## src/rtl/uart_txd_arbiter.sv

```systemverilog
// Shares one UART TX pin among NUM_SRC transmitters; the first start bit owns the line until IDLE_BITS idle.
// Optional macro UART_TXD_ARBITER_LOOPBACK_EN adds loopback_en, routing synchronised RX back onto TX.
module uart_txd_arbiter #(
    parameter int NUM_SRC     = 2,
    parameter int CLK_FREQ_HZ = 100000000,
    parameter int BAUD        = 115200,
    parameter int IDLE_BITS   = 12,
    parameter int CNT_W       = 16,
    localparam int OWN_W      = (NUM_SRC > 1) ? $clog2(NUM_SRC) : 1
) (
    input  logic               sys_clock,
    input  logic               reset,
    input  logic [NUM_SRC-1:0] src_txd,
    input  logic               usb_uart_rxd,
`ifdef UART_TXD_ARBITER_LOOPBACK_EN
    input  logic               loopback_en,
`endif
    output logic               usb_uart_txd,
    output logic               usb_uart_rxd_debug,
    output logic               busy,
    output logic [OWN_W-1:0]   owner,
    output logic [CNT_W-1:0]   grant_cnt,
    output logic [CNT_W-1:0]   collision_cnt,
    output logic               collision
);

    localparam int BIT_TICKS  = CLK_FREQ_HZ / BAUD;
    localparam int IDLE_TICKS = IDLE_BITS * BIT_TICKS;
    localparam int IDLE_W     = $clog2(IDLE_TICKS + 1);
    localparam int SUM_W      = CNT_W + 4;
    localparam logic [CNT_W-1:0] CNT_MAX = '1;

    typedef enum logic {ST_IDLE, ST_OWNED} state_t;

    logic [NUM_SRC-1:0] r_src_meta, r_src_sync, r_src_prev;
    logic               r_rxd_meta, r_rxd_sync;
    state_t             r_state, w_state_nxt;
    logic [IDLE_W-1:0]  r_idle_cnt, w_idle_cnt_nxt;
    logic [OWN_W-1:0]   r_owner, w_owner_nxt;
    logic               r_busy, w_busy_nxt;
    logic               r_txd, w_arb_txd, w_txd_nxt;
    logic [CNT_W-1:0]   r_grant_cnt, w_grant_cnt_nxt;
    logic [CNT_W-1:0]   r_coll_cnt, w_coll_cnt_nxt;
    logic               r_collision;
    logic [NUM_SRC-1:0] w_fall, w_collide;
    logic               w_any_low, w_owner_bit;
    logic [OWN_W-1:0]   w_grant_idx;
    logic [SUM_W-1:0]   w_coll_sum;

    // Synchronisers idle high so reset never looks like a start bit.
    // NOTE: sequential state uses non-blocking assignments so every flop samples pre-edge values.
    always_ff @(posedge sys_clock or posedge reset) begin
        if (reset) begin
            r_src_meta <= '1;
            r_src_sync <= '1;
            r_src_prev <= '1;
            r_rxd_meta <= 1'b1;
            r_rxd_sync <= 1'b1;
        end else begin
            r_src_meta <= src_txd;
            r_src_sync <= r_src_meta;
            r_src_prev <= r_src_sync;
            r_rxd_meta <= usb_uart_rxd;
            r_rxd_sync <= r_rxd_meta;
        end
    end

    assign w_fall = r_src_prev & ~r_src_sync;

    // Descending scan leaves the lowest low index as the grant candidate.
    // NOTE: every combinational output gets a default first, so no path can infer a latch.
    always_comb begin
        w_any_low   = 1'b0;
        w_grant_idx = '0;
        w_owner_bit = 1'b1;
        for (int i = NUM_SRC - 1; i >= 0; i--) begin
            if (!r_src_sync[i]) begin
                w_any_low   = 1'b1;
                w_grant_idx = OWN_W'(i);
            end
            if (r_owner == OWN_W'(i)) w_owner_bit = r_src_sync[i];
        end
    end

    always_comb begin
        w_state_nxt     = r_state;
        w_idle_cnt_nxt  = r_idle_cnt;
        w_owner_nxt     = r_owner;
        w_busy_nxt      = r_busy;
        w_grant_cnt_nxt = r_grant_cnt;
        w_arb_txd       = 1'b1;
        w_collide       = '0;
        case (r_state)
            ST_IDLE: begin
                if (w_any_low) begin
                    w_state_nxt    = ST_OWNED;
                    w_owner_nxt    = w_grant_idx;
                    w_busy_nxt     = 1'b1;
                    w_idle_cnt_nxt = '0;
                    w_arb_txd      = 1'b0;
                    if (r_grant_cnt != CNT_MAX) w_grant_cnt_nxt = r_grant_cnt + 1'b1;
                    for (int i = 0; i < NUM_SRC; i++)
                        if (OWN_W'(i) != w_grant_idx) w_collide[i] = w_fall[i];
                end
            end
            ST_OWNED: begin
                w_arb_txd = w_owner_bit;
                for (int i = 0; i < NUM_SRC; i++)
                    if (OWN_W'(i) != r_owner) w_collide[i] = w_fall[i];
                if (!w_owner_bit) begin
                    w_idle_cnt_nxt = '0;
                end else if (r_idle_cnt == IDLE_W'(IDLE_TICKS - 1)) begin
                    w_state_nxt    = ST_IDLE;
                    w_busy_nxt     = 1'b0;
                    w_idle_cnt_nxt = '0;
                end else begin
                    w_idle_cnt_nxt = r_idle_cnt + 1'b1;
                end
            end
        endcase
    end

    // Simultaneous collisions each count; the sum clamps instead of wrapping.
    always_comb begin
        w_coll_sum = SUM_W'(r_coll_cnt);
        for (int i = 0; i < NUM_SRC; i++) w_coll_sum = w_coll_sum + SUM_W'(w_collide[i]);
        w_coll_cnt_nxt = (w_coll_sum > SUM_W'(CNT_MAX)) ? CNT_MAX : w_coll_sum[CNT_W-1:0];
    end

`ifdef UART_TXD_ARBITER_LOOPBACK_EN
    assign w_txd_nxt = loopback_en ? r_rxd_sync : w_arb_txd;
`else
    assign w_txd_nxt = w_arb_txd;
`endif

    always_ff @(posedge sys_clock or posedge reset) begin
        if (reset) begin
            r_state     <= ST_IDLE;
            r_idle_cnt  <= '0;
            r_owner     <= '0;
            r_busy      <= 1'b0;
            r_txd       <= 1'b1;
            r_grant_cnt <= '0;
            r_coll_cnt  <= '0;
            r_collision <= 1'b0;
        end else begin
            r_state     <= w_state_nxt;
            r_idle_cnt  <= w_idle_cnt_nxt;
            r_owner     <= w_owner_nxt;
            r_busy      <= w_busy_nxt;
            r_txd       <= w_txd_nxt;
            r_grant_cnt <= w_grant_cnt_nxt;
            r_coll_cnt  <= w_coll_cnt_nxt;
            r_collision <= |w_collide;
        end
    end

    assign usb_uart_txd       = r_txd;
    assign usb_uart_rxd_debug = r_rxd_sync;
    assign busy               = r_busy;
    assign owner              = r_owner;
    assign grant_cnt          = r_grant_cnt;
    assign collision_cnt      = r_coll_cnt;
    assign collision          = r_collision;

endmodule

```

## config.mk

```make
export PLATFORM = asap7
export DESIGN_NAME = uart_txd_arbiter
export DESIGN_NICKNAME = d
export VERILOG_FILES = /design/src/rtl/uart_txd_arbiter.sv
export SDC_FILE = /design/constraint.sdc
export NUM_CORES = 1
export LEC_CHECK = 0
export ABC_AREA = 1
export BUFFER_PORTS_ARGS = -buffer_cell BUFx4_ASAP7_75t_R
export CORE_MARGIN = 1.2
export CORE_UTILIZATION = 23
export CORNER = TC
export DETAILED_ROUTE_END_ITERATION = 12
export SLEW_MARGIN = 5
export SYNTH_ARGS = -nofsm -noshare
export SYNTH_HDL_FRONTEND = slang
export SYNTH_SLANG_ARGS = --single-unit
```

## constraint.sdc

```tcl
# times in ps, capacitances in fF
create_clock -name sys_clock -period 465 [get_ports sys_clock]
set_input_delay 23.25 -clock sys_clock [delete_from_list [all_inputs] [get_ports sys_clock]]
set_output_delay 23.25 -clock sys_clock [all_outputs]
set_load 0.5 [all_outputs]
```

**After elaboration in Yosys (flattened, before gate mapping)**

Cells that the tools add are included.

- Bits in registers: 59
- Word-level logic and storage cells: 55

- $add $sub $neg: 4
- Reductions and logical operators: 4
- Equality and inequality tests: 5
- Magnitude comparators: 1
- Bitwise gates (word level): 3
- Multiplexer cells: 25

Operators with widths:

| cell | count |
|---|---|
| $mux 14 | 3 |
| $pmux 14 s2 | 1 |
| $add 17x1->18 | 1 |
| $gt 18x16->1 const B | 1 |
| $add 16x1->17 | 1 |
| $add 16x1->16 const B | 1 |
| $mux 16 | 1 |
| $ne 16x16->1 const B | 1 |
| $mux 1 | 15 |
| $add 14x1->14 const B | 1 |
| $eq 14x14->1 const B | 1 |
| $pmux 1 s2 | 3 |
| $reduce_and 3->1 | 2 |
| $ne 2x1->1 const B | 2 |
| $pmux 2 s2 | 1 |
| $and 2x2->2 | 1 |
| $mux 2 | 1 |
| $ne 2x2->1 const B | 1 |
| $not 2->2 | 1 |
| $reduce_and 2->1 | 1 |
| $reduce_or 2->1 | 1 |
| $not 1->1 | 1 |

**Longest topological paths before layout**

Gate-level depths: netlist of run 1.

- Word-level depth: 9
- Depth in mapped cells: 14

**Worst setup path after synthesis of run 1**

OpenSTA, ideal clock, no wires.

- Path type: reg-to-reg
- From: reg r_state
- To: reg r_coll_cnt[10] (netlist: collision_cnt[10])
- Setup slack: 91.2 ps
- Cell stages (with the launch flop): 15
- Setup time: 8.7 ps
- Arrival time: 365.1 ps
- Path through: DFFASRHQNx1 > INVx1 > NOR2x1 > INVx1 > AND2x2 > FAx1 > NOR2x2 > NAND2x2 > NOR2x2 > NAND2x2 > NOR2x2 > AND2x4 > NAND2x2 > BUFx12f > OAI21x1

- Word-level cells in the longest chain between the ends: 6

Ends and longest elaborated chain:

| what | RTL line | RTL |
|---|---|---|
| start, declared | 37 | `state_t r_state, w_state_nxt;` |
| start signal, assigned | 147 | `r_state <= w_state_nxt;` |
| $not 1->1 (no source line) | - |  |
| $pmux 2 s2 (*) | 93 | `case (r_state)` |
| $add 16x1->17 | 126 | `for (int i = 0; i < NUM_SRC; i++) w_coll_sum = w_coll_sum + SUM_W'(w_collide[i]);` |
| $add 17x1->18 (*) | 126 |  |
| $gt 18x16->1 | 127 | `w_coll_cnt_nxt = (w_coll_sum > SUM_W'(CNT_MAX)) ? CNT_MAX : w_coll_sum[CNT_W-1:0];` |
| $mux 16 (*) | 127 |  |
| named net w_coll_cnt_nxt[10] | 43 | `logic [CNT_W-1:0] r_coll_cnt, w_coll_cnt_nxt;` |
| end signal, assigned | 153 | `r_coll_cnt <= w_coll_cnt_nxt;` |
| end, declared | 43 |  |

The timed path passes the listed nets; every way through them passes the cells marked *.
A chain may end at the register's enable or synchronous reset.

**Worst setup path after layout of run 1**

- From: reg r_state
- To: reg r_coll_cnt[1] (netlist: collision_cnt[1])

Same word-level chain as after synthesis.

==> results of run 1 <==
==> critical path, cell delays in order, from the launching register on <==
cell and delay, ps:
DFFASRHQNx1_ASAP7_75t_R 73, INVx1_ASAP7_75t_R 23, NOR2x1_ASAP7_75t_R 17, INVx1_ASAP7_75t_R 12, AND2x2_ASAP7_75t_R 24, FAx1_ASAP7_75t_R 38, NOR2x2_ASAP7_75t_R 28, NAND2x2_ASAP7_75t_R 20
NOR2x2_ASAP7_75t_R 19, NAND2x2_ASAP7_75t_R 21, NOR2x2_ASAP7_75t_R 21, AND2x4_ASAP7_75t_R 31, NAND2x2_ASAP7_75t_R 44, OAI21x1_ASAP7_75t_R 22
==> how the worst max path moves through the flow <==
stage,endpoint,cells past startpoint,slack [ps]
6_report,collision_cnt[1],13,57
5_1_grt,collision_cnt[1],13,38
4_1_cts,collision_cnt[1],13,56
3_5_place_dp,collision_cnt[1],13,62
3_3_place_gp,collision_cnt[1],13,73
2_1_floorplan,collision_cnt[10],14,91
==> registers in the layout, indices dropped and copies added (netlist names), 2 cells and up <==
signal / flops
r_idle_cnt: 14
r_src_prev: 2
r_src_sync: 2
r_src_meta: 2
collision_cnt: 16
grant_cnt: 16
==> power breakdown <==
group / internal, W / switching, W
sequential: 0.000110 / 0.0000113
clock: 0.0000728 / 0.0000521
combinational: 0.0000293 / 0.0000259
==> metrics by stage <==
stage               area [µm²]  util, %  power, W  instances  setup slack [ps]
floorplan                 50.9        -  0.000160        397              91.2
global placement          57.7     28.0  0.000179        540              72.5
detailed placement        57.7     28.0  0.000179        540              61.6
CTS                       60.0     29.1  0.000305        561              56.4
global route              60.2     29.2  0.000314        564              38.1
finish                    60.2     29.2  0.000302        564              57.4
==> cells by family (layout without fill, tap and decap cells) <==
family,count (synthesis),after routing,share of synthesized area [%]
XOR/XNOR,9,9,2.99
AO/OA/AOI/OAI,42,42,9.83
buffers and inverters,73,134,7.87
AND/OR/NAND/NOR,154,154,32.5
flip-flops,59,59,46.3
adder cells (fa/ha/maj),1,1,0.422
other,1,59,0.0905
==> cell usage after synthesis, drive strengths merged <==
cell / instances / share of area [%]
AND2: 19 / 3.6
OR4: 1 / 0.21
INV: 68 / 6.7
BUF: 5 / 1.2
TIEHI: 1 / 0.090
AOI21: 13 / 3.1
NOR2: 48 / 9.2
AND3: 22 / 4.3
OR2: 1 / 0.18
NAND2: 39 / 7.5
NOR3: 5 / 1.9
FA: 1 / 0.42
NAND3: 10 / 3.9
AOI22: 1 / 0.30
OR3: 3 / 0.54
AO21: 6 / 1.1
OA21: 1 / 0.21
DFFASRHQN: 59 / 46
AND4: 5 / 1.1
AND5: 1 / 0.24
AO22: 1 / 0.27
OAI21: 20 / 4.8
XOR2: 9 / 3.0
==> layer usage <==
metal  global-route usage (%)  vias to the layer above  routed length (µm)
M4                       1.36                       38                  57
M6                          0                        0                   0
M1                          -                     1210                   -
M3                       7.90                      106                 429
M7                          0                        -                   0
M2                       8.32                     1704                 347
M5                       1.97                        0                  40
==> layout make-up <==
type                       instances  area [µm²]  share of cell area, %
clock buffer                      15        1.85                   3.08
inverter                          68        3.24                   5.38
multi-input combinational        206        22.1                   36.8
sequential                        59        22.4                   37.2
tap                              106        3.09                   5.14
tie                               59        2.58                   4.29
timing repair buffer              51        4.93                   8.19
==> cell usage in the layout (no fill, tap or decap), types with 2 or more instances in the layout <==
master                   netlist  layout
TIEHIx1_ASAP7_75t_R            1      59
NOR3x1_ASAP7_75t_R             4       4
BUFx4_ASAP7_75t_R              0      50
AND4x1_ASAP7_75t_R             5       5
NAND3x2_ASAP7_75t_R            2       2
NOR2x1_ASAP7_75t_R            44      44
NOR2x2_ASAP7_75t_R             4       4
INVx1_ASAP7_75t_R             58      57
BUFx2_ASAP7_75t_R              2      11
AND2x2_ASAP7_75t_R            18      18
DFFASRHQNx1_ASAP7_75t_R       59      59
BUFx10_ASAP7_75t_R             0       3
NAND3x1_ASAP7_75t_R            8       8
OR3x1_ASAP7_75t_R              3       3
AOI21x1_ASAP7_75t_R           13      13
AND3x1_ASAP7_75t_R            20      20
OAI21x1_ASAP7_75t_R           20      20
XOR2x2_ASAP7_75t_R             9       9
AO21x1_ASAP7_75t_R             6       6
NAND2x1_ASAP7_75t_R           35      35
NAND2x2_ASAP7_75t_R            4       4
INVx2_ASAP7_75t_R              8       9
==> what timing repair did <==
item / in CTS / in global routing
hold buffers: 6 / 3
hold endpoints to repair: 3 / 3
resized for setup: 0 / 0
setup buffers: 0 / 0
==> flow_summary.json, run 1 <==
{
  "worst_setup_path_startpoint": "r_state",
  "max_slew_margin_pct": 32.8,
  "irDropWorstVdd_mv": 1.68,
  "setup.worst_path.class": "flip-flop to flip-flop",
  "initial_util_pct": 23.4,
  "antenna_violating_nets_post_route": 0,
  "gp_routability_congestion": 0.538,
  "io_pins": 42,
  "number_of_global_route_vias_before_repair": 3010,
  "clk-insertion-delay-late_ps": 62,
  "fp.coreArea_um2": 206,
  "std_cell_rows": 53,
  "die_h_um": 16.9,
  "kind_of_end_point_of_the_critical_path": "flip-flop",
  "timing.critical_path.from_type": "flip-flop",
  "grt_max_degree": 45,
  "io_buffers": 41,
  "clock_tree.buffer_depth": 2,
  "detail_route.vias_per_cell": 5.42,
  "min_period_over_period_pct": 87.7,
  "die_w_um": 16.9,
  "setup_tns_ps": 0,
  "outcome": "finished, final reports clean",
  "cts_buffers": 9,
  "cp.required_ps": 519,
  "tritoncts_num_sinks": 59,
  "worst_r2r_startpoint": "r_state",
  "layout_cell_share_with_drive_strength_beyond_1_pct": 26.2,
  "tightestPinTransition_ps": 215,
  "track_usage_pct": 3.99,
  "num_antenna_cells": 0,
  "hpwl_um": 669,
  "routedWlPerCell_um": 1.55,
  "cp_max_fo": 14,
  "skew_ps": 4.43,
  "clkSlewWorstSetupHoldPaths_ps": 20,
  "num-nets-final": 460,
  "cts_h_tree_depth": 3,
  "synth_cells": 339,
  "overflow_left_after_global_routing": 0,
  "reg2reg_to": "collision_cnt[1]",
  "reg2reg_setup_slack_ps": 57,
  "leakage_nw": 45.1,
  "postSynthAreaPerCell_um2": 0.143,
  "hp-class": "input port to async pin",
  "drv.max_cap_violation_count": 0,
  "synth_warnings": 1,
  "finalHoldViolations": 0,
  "grt_setup_unrepaired": "false",
  "fillers": 950,
  "synth_cell_types": 35,
  "design.die.area_um2": 286,
  "pwr_cell_area_nw_per_um2": 5010,
  "number_of_vias_after_detailed_routing": 3058,
  "drt_iter0_markers": 57,
  "area.growth.synth_to_final_pct": 24.5,
  "setup_violations": 0,
  "synth-seq-area-share_pct": 46.3,
  "post-route-min-period_ps": 408,
  "detail_route.drc_violations": 0,
  "grt_first_pass_wirelength_um": 1440,
  "detail_route.first_pass.iterations": 2,
  "fin_worst_hold_slack_ps": 16.8,
  "tritoncts": "built",
  "synth.ff_latch_count": 59,
  "worstPathArrival_ps": 462,
  "max_freq_mhz": 2450,
  "reg2reg_depth": 13,
  "final_max_slew_viol_count": 0,
  "clockRootBuffer": "BUFx4_ASAP7_75t_R",
  "finalWirelength_um": 874,
  "syn-cell-area_um2": 48.3
}
No activity file was read; power rests on OpenSTA's default activity.
==> run 2: changes to the inputs <==
- ABC_CLOCK_PERIOD_IN_PS: default -> 500
- clock period: 465 -> 500 ps (I/O delays scaled with it)
==> run 2 against run 1 <==
  * Count of clock-buffer cells in the layout decreased by 1
  * Fmax fell by 0.43%
  * Register-to-register slack improved by 33 ps
  * Clock power down 6%
  * Sequential share of layout area barely moved
  * Via count is 1.2% higher
  * Non-clock buffer count unchanged
  * Hold slack got worse by 2.1 ps
  * First-iteration DRC count is 12% lower
==> flow_summary.json, run 2 (synthesis results as in run 1) <==
{
  "p_clk_share_pct": 41.7,
  "hpwl_um": 665,
  "cts_h_tree_depth": 3,
  "intPower_w": 0.000196,
  "max_freq_mhz": 2440,
  "irDropWorstVdd_mv": 1.31,
  "routedWlPerCell_um": 1.55,
  "min_period_over_period_pct": 81.9,
  "area.growth.synth_to_final_pct": 24.6,
  "kind_of_end_point_of_the_critical_path": "flip-flop",
  "route.m3.wl_um": 445,
  "placed_cell_area_um2": 57.7,
  "setup.worst_path.class": "flip-flop to flip-flop",
  "num_antenna_cells": 0,
  "power.combinational.fraction_pct": 18.1,
  "worstPathArrival_ps": 464,
  "die_h_um": 16.9,
  "post-route-min-period_ps": 409,
  "worst_r2r_startpoint": "r_state",
  "cp.required_ps": 555,
  "die_w_um": 16.9,
  "detail_route.drc_violations": 0,
  "track_usage_pct": 3.98,
  "max_slew_margin_pct": 31.6,
  "routed-wl-m4_um": 56,
  "overflow_left_after_global_routing": 0,
  "pwr-share-seq_pct": 40.1,
  "timing.critical_path.from_type": "flip-flop",
  "reg2reg_depth": 13,
  "tritoncts_num_sinks": 59,
  "skew_ps": 4.82,
  "cp_max_fo": 14,
  "fp.coreArea_um2": 206,
  "tightestPinTransition_ps": 219,
  "reg2reg_setup_slack_ps": 91,
  "dpl.cell_count": 540,
  "leakage_nw": 45.1,
  "drv.max_cap_violation_count": 0,
  "initial_util_pct": 23.4,
  "grt_setup_unrepaired": "false",
  "p_sw_w": 0.0000866,
  "clk-insertion-delay-late_ps": 64,
  "mostFrequentLayoutCells": "DFFASRHQNx1_ASAP7_75t_R, TIEHIx1_ASAP7_75t_R, INVx1_ASAP7_75t_R, BUFx4_ASAP7_75t_R, NOR2x1_ASAP7_75t_R",
  "num-nets-final": 460,
  "grt_first_pass_wirelength_um": 1450,
  "reg2reg_to": "collision_cnt[1]",
  "setup_violations": 0,
  "clock_tree.buffer_depth": 2,
  "switching_share_pct": 30.7,
  "clockRootBuffer": "BUFx4_ASAP7_75t_R",
  "io_pins": 42,
  "fin_worst_hold_slack_ps": 14.7,
  "antenna_violating_nets_post_route": 0,
  "finalHoldViolations": 0,
  "grt_max_degree": 45,
  "io_buffers": 41,
  "cts_buffers": 9,
  "hp-class": "input port to async pin",
  "design.die.area_um2": 286,
  "detail_route.vias_per_cell": 5.48,
  "outcome": "finished, final reports clean",
  "clkSlewWorstSetupHoldPaths_ps": 20,
  "post_cts.resized_instances": 0,
  "number_of_vias_after_detailed_routing": 3094,
  "final_max_slew_viol_count": 0,
  "drt_iter0_markers": 50,
  "number_of_global_route_vias_before_repair": 2972,
  "final_cell_area_excluding_filler_cells_um2": 60.3,
  "gp_routability_congestion": 0.515,
  "finalNonFillerCells": 565,
  "tritoncts": "built",
  "finalWirelength_um": 874,
  "pwr_cell_area_nw_per_um2": 4690,
  "detail_route.wirelength.m2_um": 339,
  "std_cell_rows": 53,
  "layout_cell_share_with_drive_strength_beyond_1_pct": 26.4,
  "setup_tns_ps": 0,
  "detail_route.first_pass.iterations": 4
}
==> run 2: cell count changes in the layout (fill, tap and decap cells not counted) <==
cell,change
INVx4_ASAP7_75t_R,+2
BUFx10_ASAP7_75t_R,-1
BUFx2_ASAP7_75t_R,-1
BUFx8_ASAP7_75t_R,+1
==> run 2: final cells by class <==
class                           count  area (µm²)
Clock inverter                      2       0.175
Timing Repair Buffer               51        4.93
Inverter                           68        3.24
Fill cell                         946         146
Tie cell                           59        2.58
Tap cell                          106        3.09
Clock buffer                       14        1.75
Sequential cell                    59        22.4
Multi-Input combinational cell    206        22.1
==> run 2: what timing repair did <==
action / CTS / global route
setup buffers: 0 / 0
hold endpoints to repair: 3 / 3
hold buffers: 6 / 3
setup endpoints to repair: 0 / 0
==> run 2: critical path: stages (launching register included) <==
cell and delay (ps):
DFFASRHQNx1_ASAP7_75t_R 73, INVx1_ASAP7_75t_R 23, NOR2x1_ASAP7_75t_R 16, INVx1_ASAP7_75t_R 13, AND2x2_ASAP7_75t_R 25, FAx1_ASAP7_75t_R 39
NOR2x2_ASAP7_75t_R 28, NAND2x2_ASAP7_75t_R 19, NOR2x2_ASAP7_75t_R 19, NAND2x2_ASAP7_75t_R 21, NOR2x2_ASAP7_75t_R 21, AND2x4_ASAP7_75t_R 31
NAND2x2_ASAP7_75t_R 44, OAI21x1_ASAP7_75t_R 23
==> run 2: how the worst max path moves through the flow <==
stage                        from           endpoint  slack (ps)
after floorplan           r_state  collision_cnt[10]         126
after global placement    r_state   collision_cnt[1]         106
after detailed placement  r_state   collision_cnt[9]          95
after CTS                 r_state   collision_cnt[9]          91
after global routing      r_state  collision_cnt[10]          70
final                     r_state   collision_cnt[1]          91
==> run 2: power by group through the flow <==
stage          sequential [W]  clock (W)  combinational, W
2_1_floorplan        0.000115          0         0.0000336
4_1_cts              0.000113   0.000121         0.0000515
3_5_place_dp         0.000116          0         0.0000507
5_1_grt              0.000114   0.000126         0.0000543
6_report             0.000113   0.000118         0.0000512
3_3_place_gp         0.000116          0         0.0000503
==> run 2: stage by stage <==
stage,util (%),setup WS (ps),power (W)
after global placement,28.0,106,0.000166
after detailed placement,28.0,95.4,0.000167
final,29.2,90.7,0.000282
after floorplan,-,126,0.000149
after global routing,29.2,69.8,0.000295
after CTS,29.1,91.4,0.000286
==> run 2: layer usage <==
| metal | vias up | part of all wire [%] | track usage [%] |
|---|---|---|---|
| M6 | 0 | 0 | 0 |
| M3 | 105 | 51 | 7.91 |
| M2 | 1741 | 39 | 8.29 |
| M7 | - | 0 | 0 |
| M5 | 0 | 3.7 | 1.57 |
| M1 | 1211 | - | - |
| M4 | 37 | 6.4 | 1.69 |
==> run 3: changes to the inputs <==
- ABC_CLOCK_PERIOD_IN_PS: 500 -> 410
- clock period: 500 -> 410 ps (I/O delays scaled with it)
==> run 3 against run 2 <==
  * Setup slack worse by 69 ps
  * Total power up 19%
  * Count of clock-buffer cells in the layout down 1
  * First-iteration DRC count down 14%
  * Critical path type unchanged
  * Largest cell class unchanged
==> flow_summary.json, run 3 (synthesis results as in run 1) <==
{
  "max_freq_mhz": 2580,
  "min_period_over_period_pct": 94.6,
  "max_stage_delay_ps": 74,
  "clk-insertion-delay-late_ps": 62,
  "mostFrequentLayoutCells": "DFFASRHQNx1_ASAP7_75t_R, TIEHIx1_ASAP7_75t_R, INVx1_ASAP7_75t_R, BUFx4_ASAP7_75t_R, NOR2x1_ASAP7_75t_R",
  "multi_input_comb_area_um2": 22.1,
  "overflow_left_after_global_routing": 0,
  "setup.worst_path.class": "flip-flop to flip-flop",
  "grt_setup_unrepaired": "false",
  "irDropWorstVdd_mv": 2.06,
  "cts_buffers": 9,
  "detail_route.vias_per_cell": 5.57,
  "io_buffers": 41,
  "number_of_vias_after_detailed_routing": 3161,
  "track_usage_pct": 3.93,
  "finalHoldViolations": 0,
  "cp_max_fo": 5,
  "kind_of_end_point_of_the_critical_path": "flip-flop",
  "design_power_total_w": 0.000337,
  "leakage_nw": 45.7,
  "finalWirelength_um": 871,
  "final_max_slew_viol_count": 0,
  "antenna_violating_nets_post_route": 0,
  "placed_cell_area_um2": 57.8,
  "grt_max_degree": 40,
  "setup_tns_ps": 0,
  "num-nets-final": 463,
  "fin_worst_hold_slack_ps": 1.50,
  "post_cts.resized_instances": 0,
  "pwr_cell_area_nw_per_um2": 5570,
  "post-route-min-period_ps": 388,
  "critical_path.most_common_cell": "NAND2x1_ASAP7_75t_R",
  "gp_routability_congestion": 0.539,
  "worst_path_max_delay_cell": "DFFASRHQNx1_ASAP7_75t_R",
  "cts_h_tree_depth": 3,
  "num_antenna_cells": 0,
  "initial_util_pct": 23.4,
  "outcome": "finished, final reports clean",
  "timing.critical_path.from_type": "flip-flop",
  "setup_violations": 0,
  "routedWlPerCell_um": 1.53,
  "std_cell_rows": 53,
  "drt_iter0_markers": 43,
  "skew_ps": 3.81,
  "fp.coreArea_um2": 206,
  "design.die.area_um2": 286,
  "number_of_global_route_vias_before_repair": 2997,
  "combined_flip_flop_and_latch_cell_area_um2": 22.4,
  "detail_route.drc_violations": 0,
  "die_w_um": 16.9,
  "fillers": 975,
  "tritoncts": "built",
  "layout_cell_share_with_drive_strength_beyond_1_pct": 26.8,
  "area.growth.synth_to_final_pct": 25.0,
  "fin_util_pct": 29.3,
  "max_slew_margin_pct": 39.6,
  "tritoncts_num_sinks": 59,
  "final_cell_area_excluding_filler_cells_um2": 60.4,
  "die_h_um": 16.9,
  "clkSlewWorstSetupHoldPaths_ps": 20,
  "worstPathArrival_ps": 434,
  "clockRootBuffer": "BUFx4_ASAP7_75t_R",
  "io_pins": 42,
  "hp-class": "input port to async pin",
  "detail_route.first_pass.iterations": 2,
  "cp.required_ps": 456,
  "clock_tree.buffer_depth": 2,
  "grt_first_pass_wirelength_um": 1420,
  "tightestPinTransition_ps": 193,
  "hpwl_um": 667,
  "cp_cell_sequence": "INVx1 > NOR2x1 > INVx1 > AND2x2 > FAx1 > NOR2x2 > NAND2x2 > NOR2x2 > AND3x1 > NAND2x1 > NOR2x1 > NAND2x1 > NAND2x1",
  "drv.max_cap_violation_count": 0
}
## run 3: cell count changes in the layout (fill, tap and decap cells not counted)
cell,change
INVx3_ASAP7_75t_R,+3
BUFx3_ASAP7_75t_R,+2
INVx4_ASAP7_75t_R,-2
BUFx6f_ASAP7_75t_R,+1
BUFx8_ASAP7_75t_R,-1
## run 3: what timing repair did
item / CTS / global route
setup buffers: 0 / 2
endpoints found under the setup margin: 0 / 9
hold endpoints to repair: 3 / 0
hold buffers: 9 / 0
## run 3: routing by layer
layer  track usage [%]  wire [µm]
M2                8.45        358
M3                7.79        429
M4                1.27         52
M5                1.76         31
M6                   0          0
M7                   0          0
## run 3: report_power, final
group	total, W	internal [W]	switching [W]
clock network	0.000136	0.0000729	0.0000629
logic	0.0000625	0.0000332	0.0000293
registers	0.000138	0.000125	0.0000130
total	0.000337	0.000231	0.000105
## run 3: worst paths after layout
kind	startpoint	to	slack, ps	depth (start not counted)
setup / recovery	r_state	collision_cnt[12]	22	13
hold / removal	reset	grant_cnt[4]	2	2
setup reg to reg	r_state	collision_cnt[12]	22	13
hold reg to reg	r_rxd_meta	usb_uart_rxd_debug	48	1
max in group asynchronous	reset	collision_cnt[12]	291	3
min in group sys_clock	src_txd[0]	r_src_meta[0]	16	4
## run 3: layout make-up
type	count	share of cell area, %
flip-flops and latches	59	37.0
multi-input cells	206	36.6
repair buffers	54	8.68
inverters	68	5.35
well taps	106	5.11
tie cells	59	4.27
clock buffers	13	2.60
clock inverters	3	0.362
## run 3: per-stage QoR
stage | cells | setup WS, ps
after floorplan | 397 | 36.2
after global placement | 541 | 28.2
after detailed placement | 541 | 18.3
after CTS | 566 | 14.2
after global routing | 568 | 6.62
final | 568 | 22.1
## run 3: critical path: cells and delay by family (launching register included)
| family | cells | cell delay [ps] |
|---|---|---|
| AND/OR/NAND/NOR | 10 | 224 |
| buffers and inverters | 2 | 40 |
| flip-flops | 1 | 74 |
| adder cells (fa/ha/maj) | 1 | 31 |
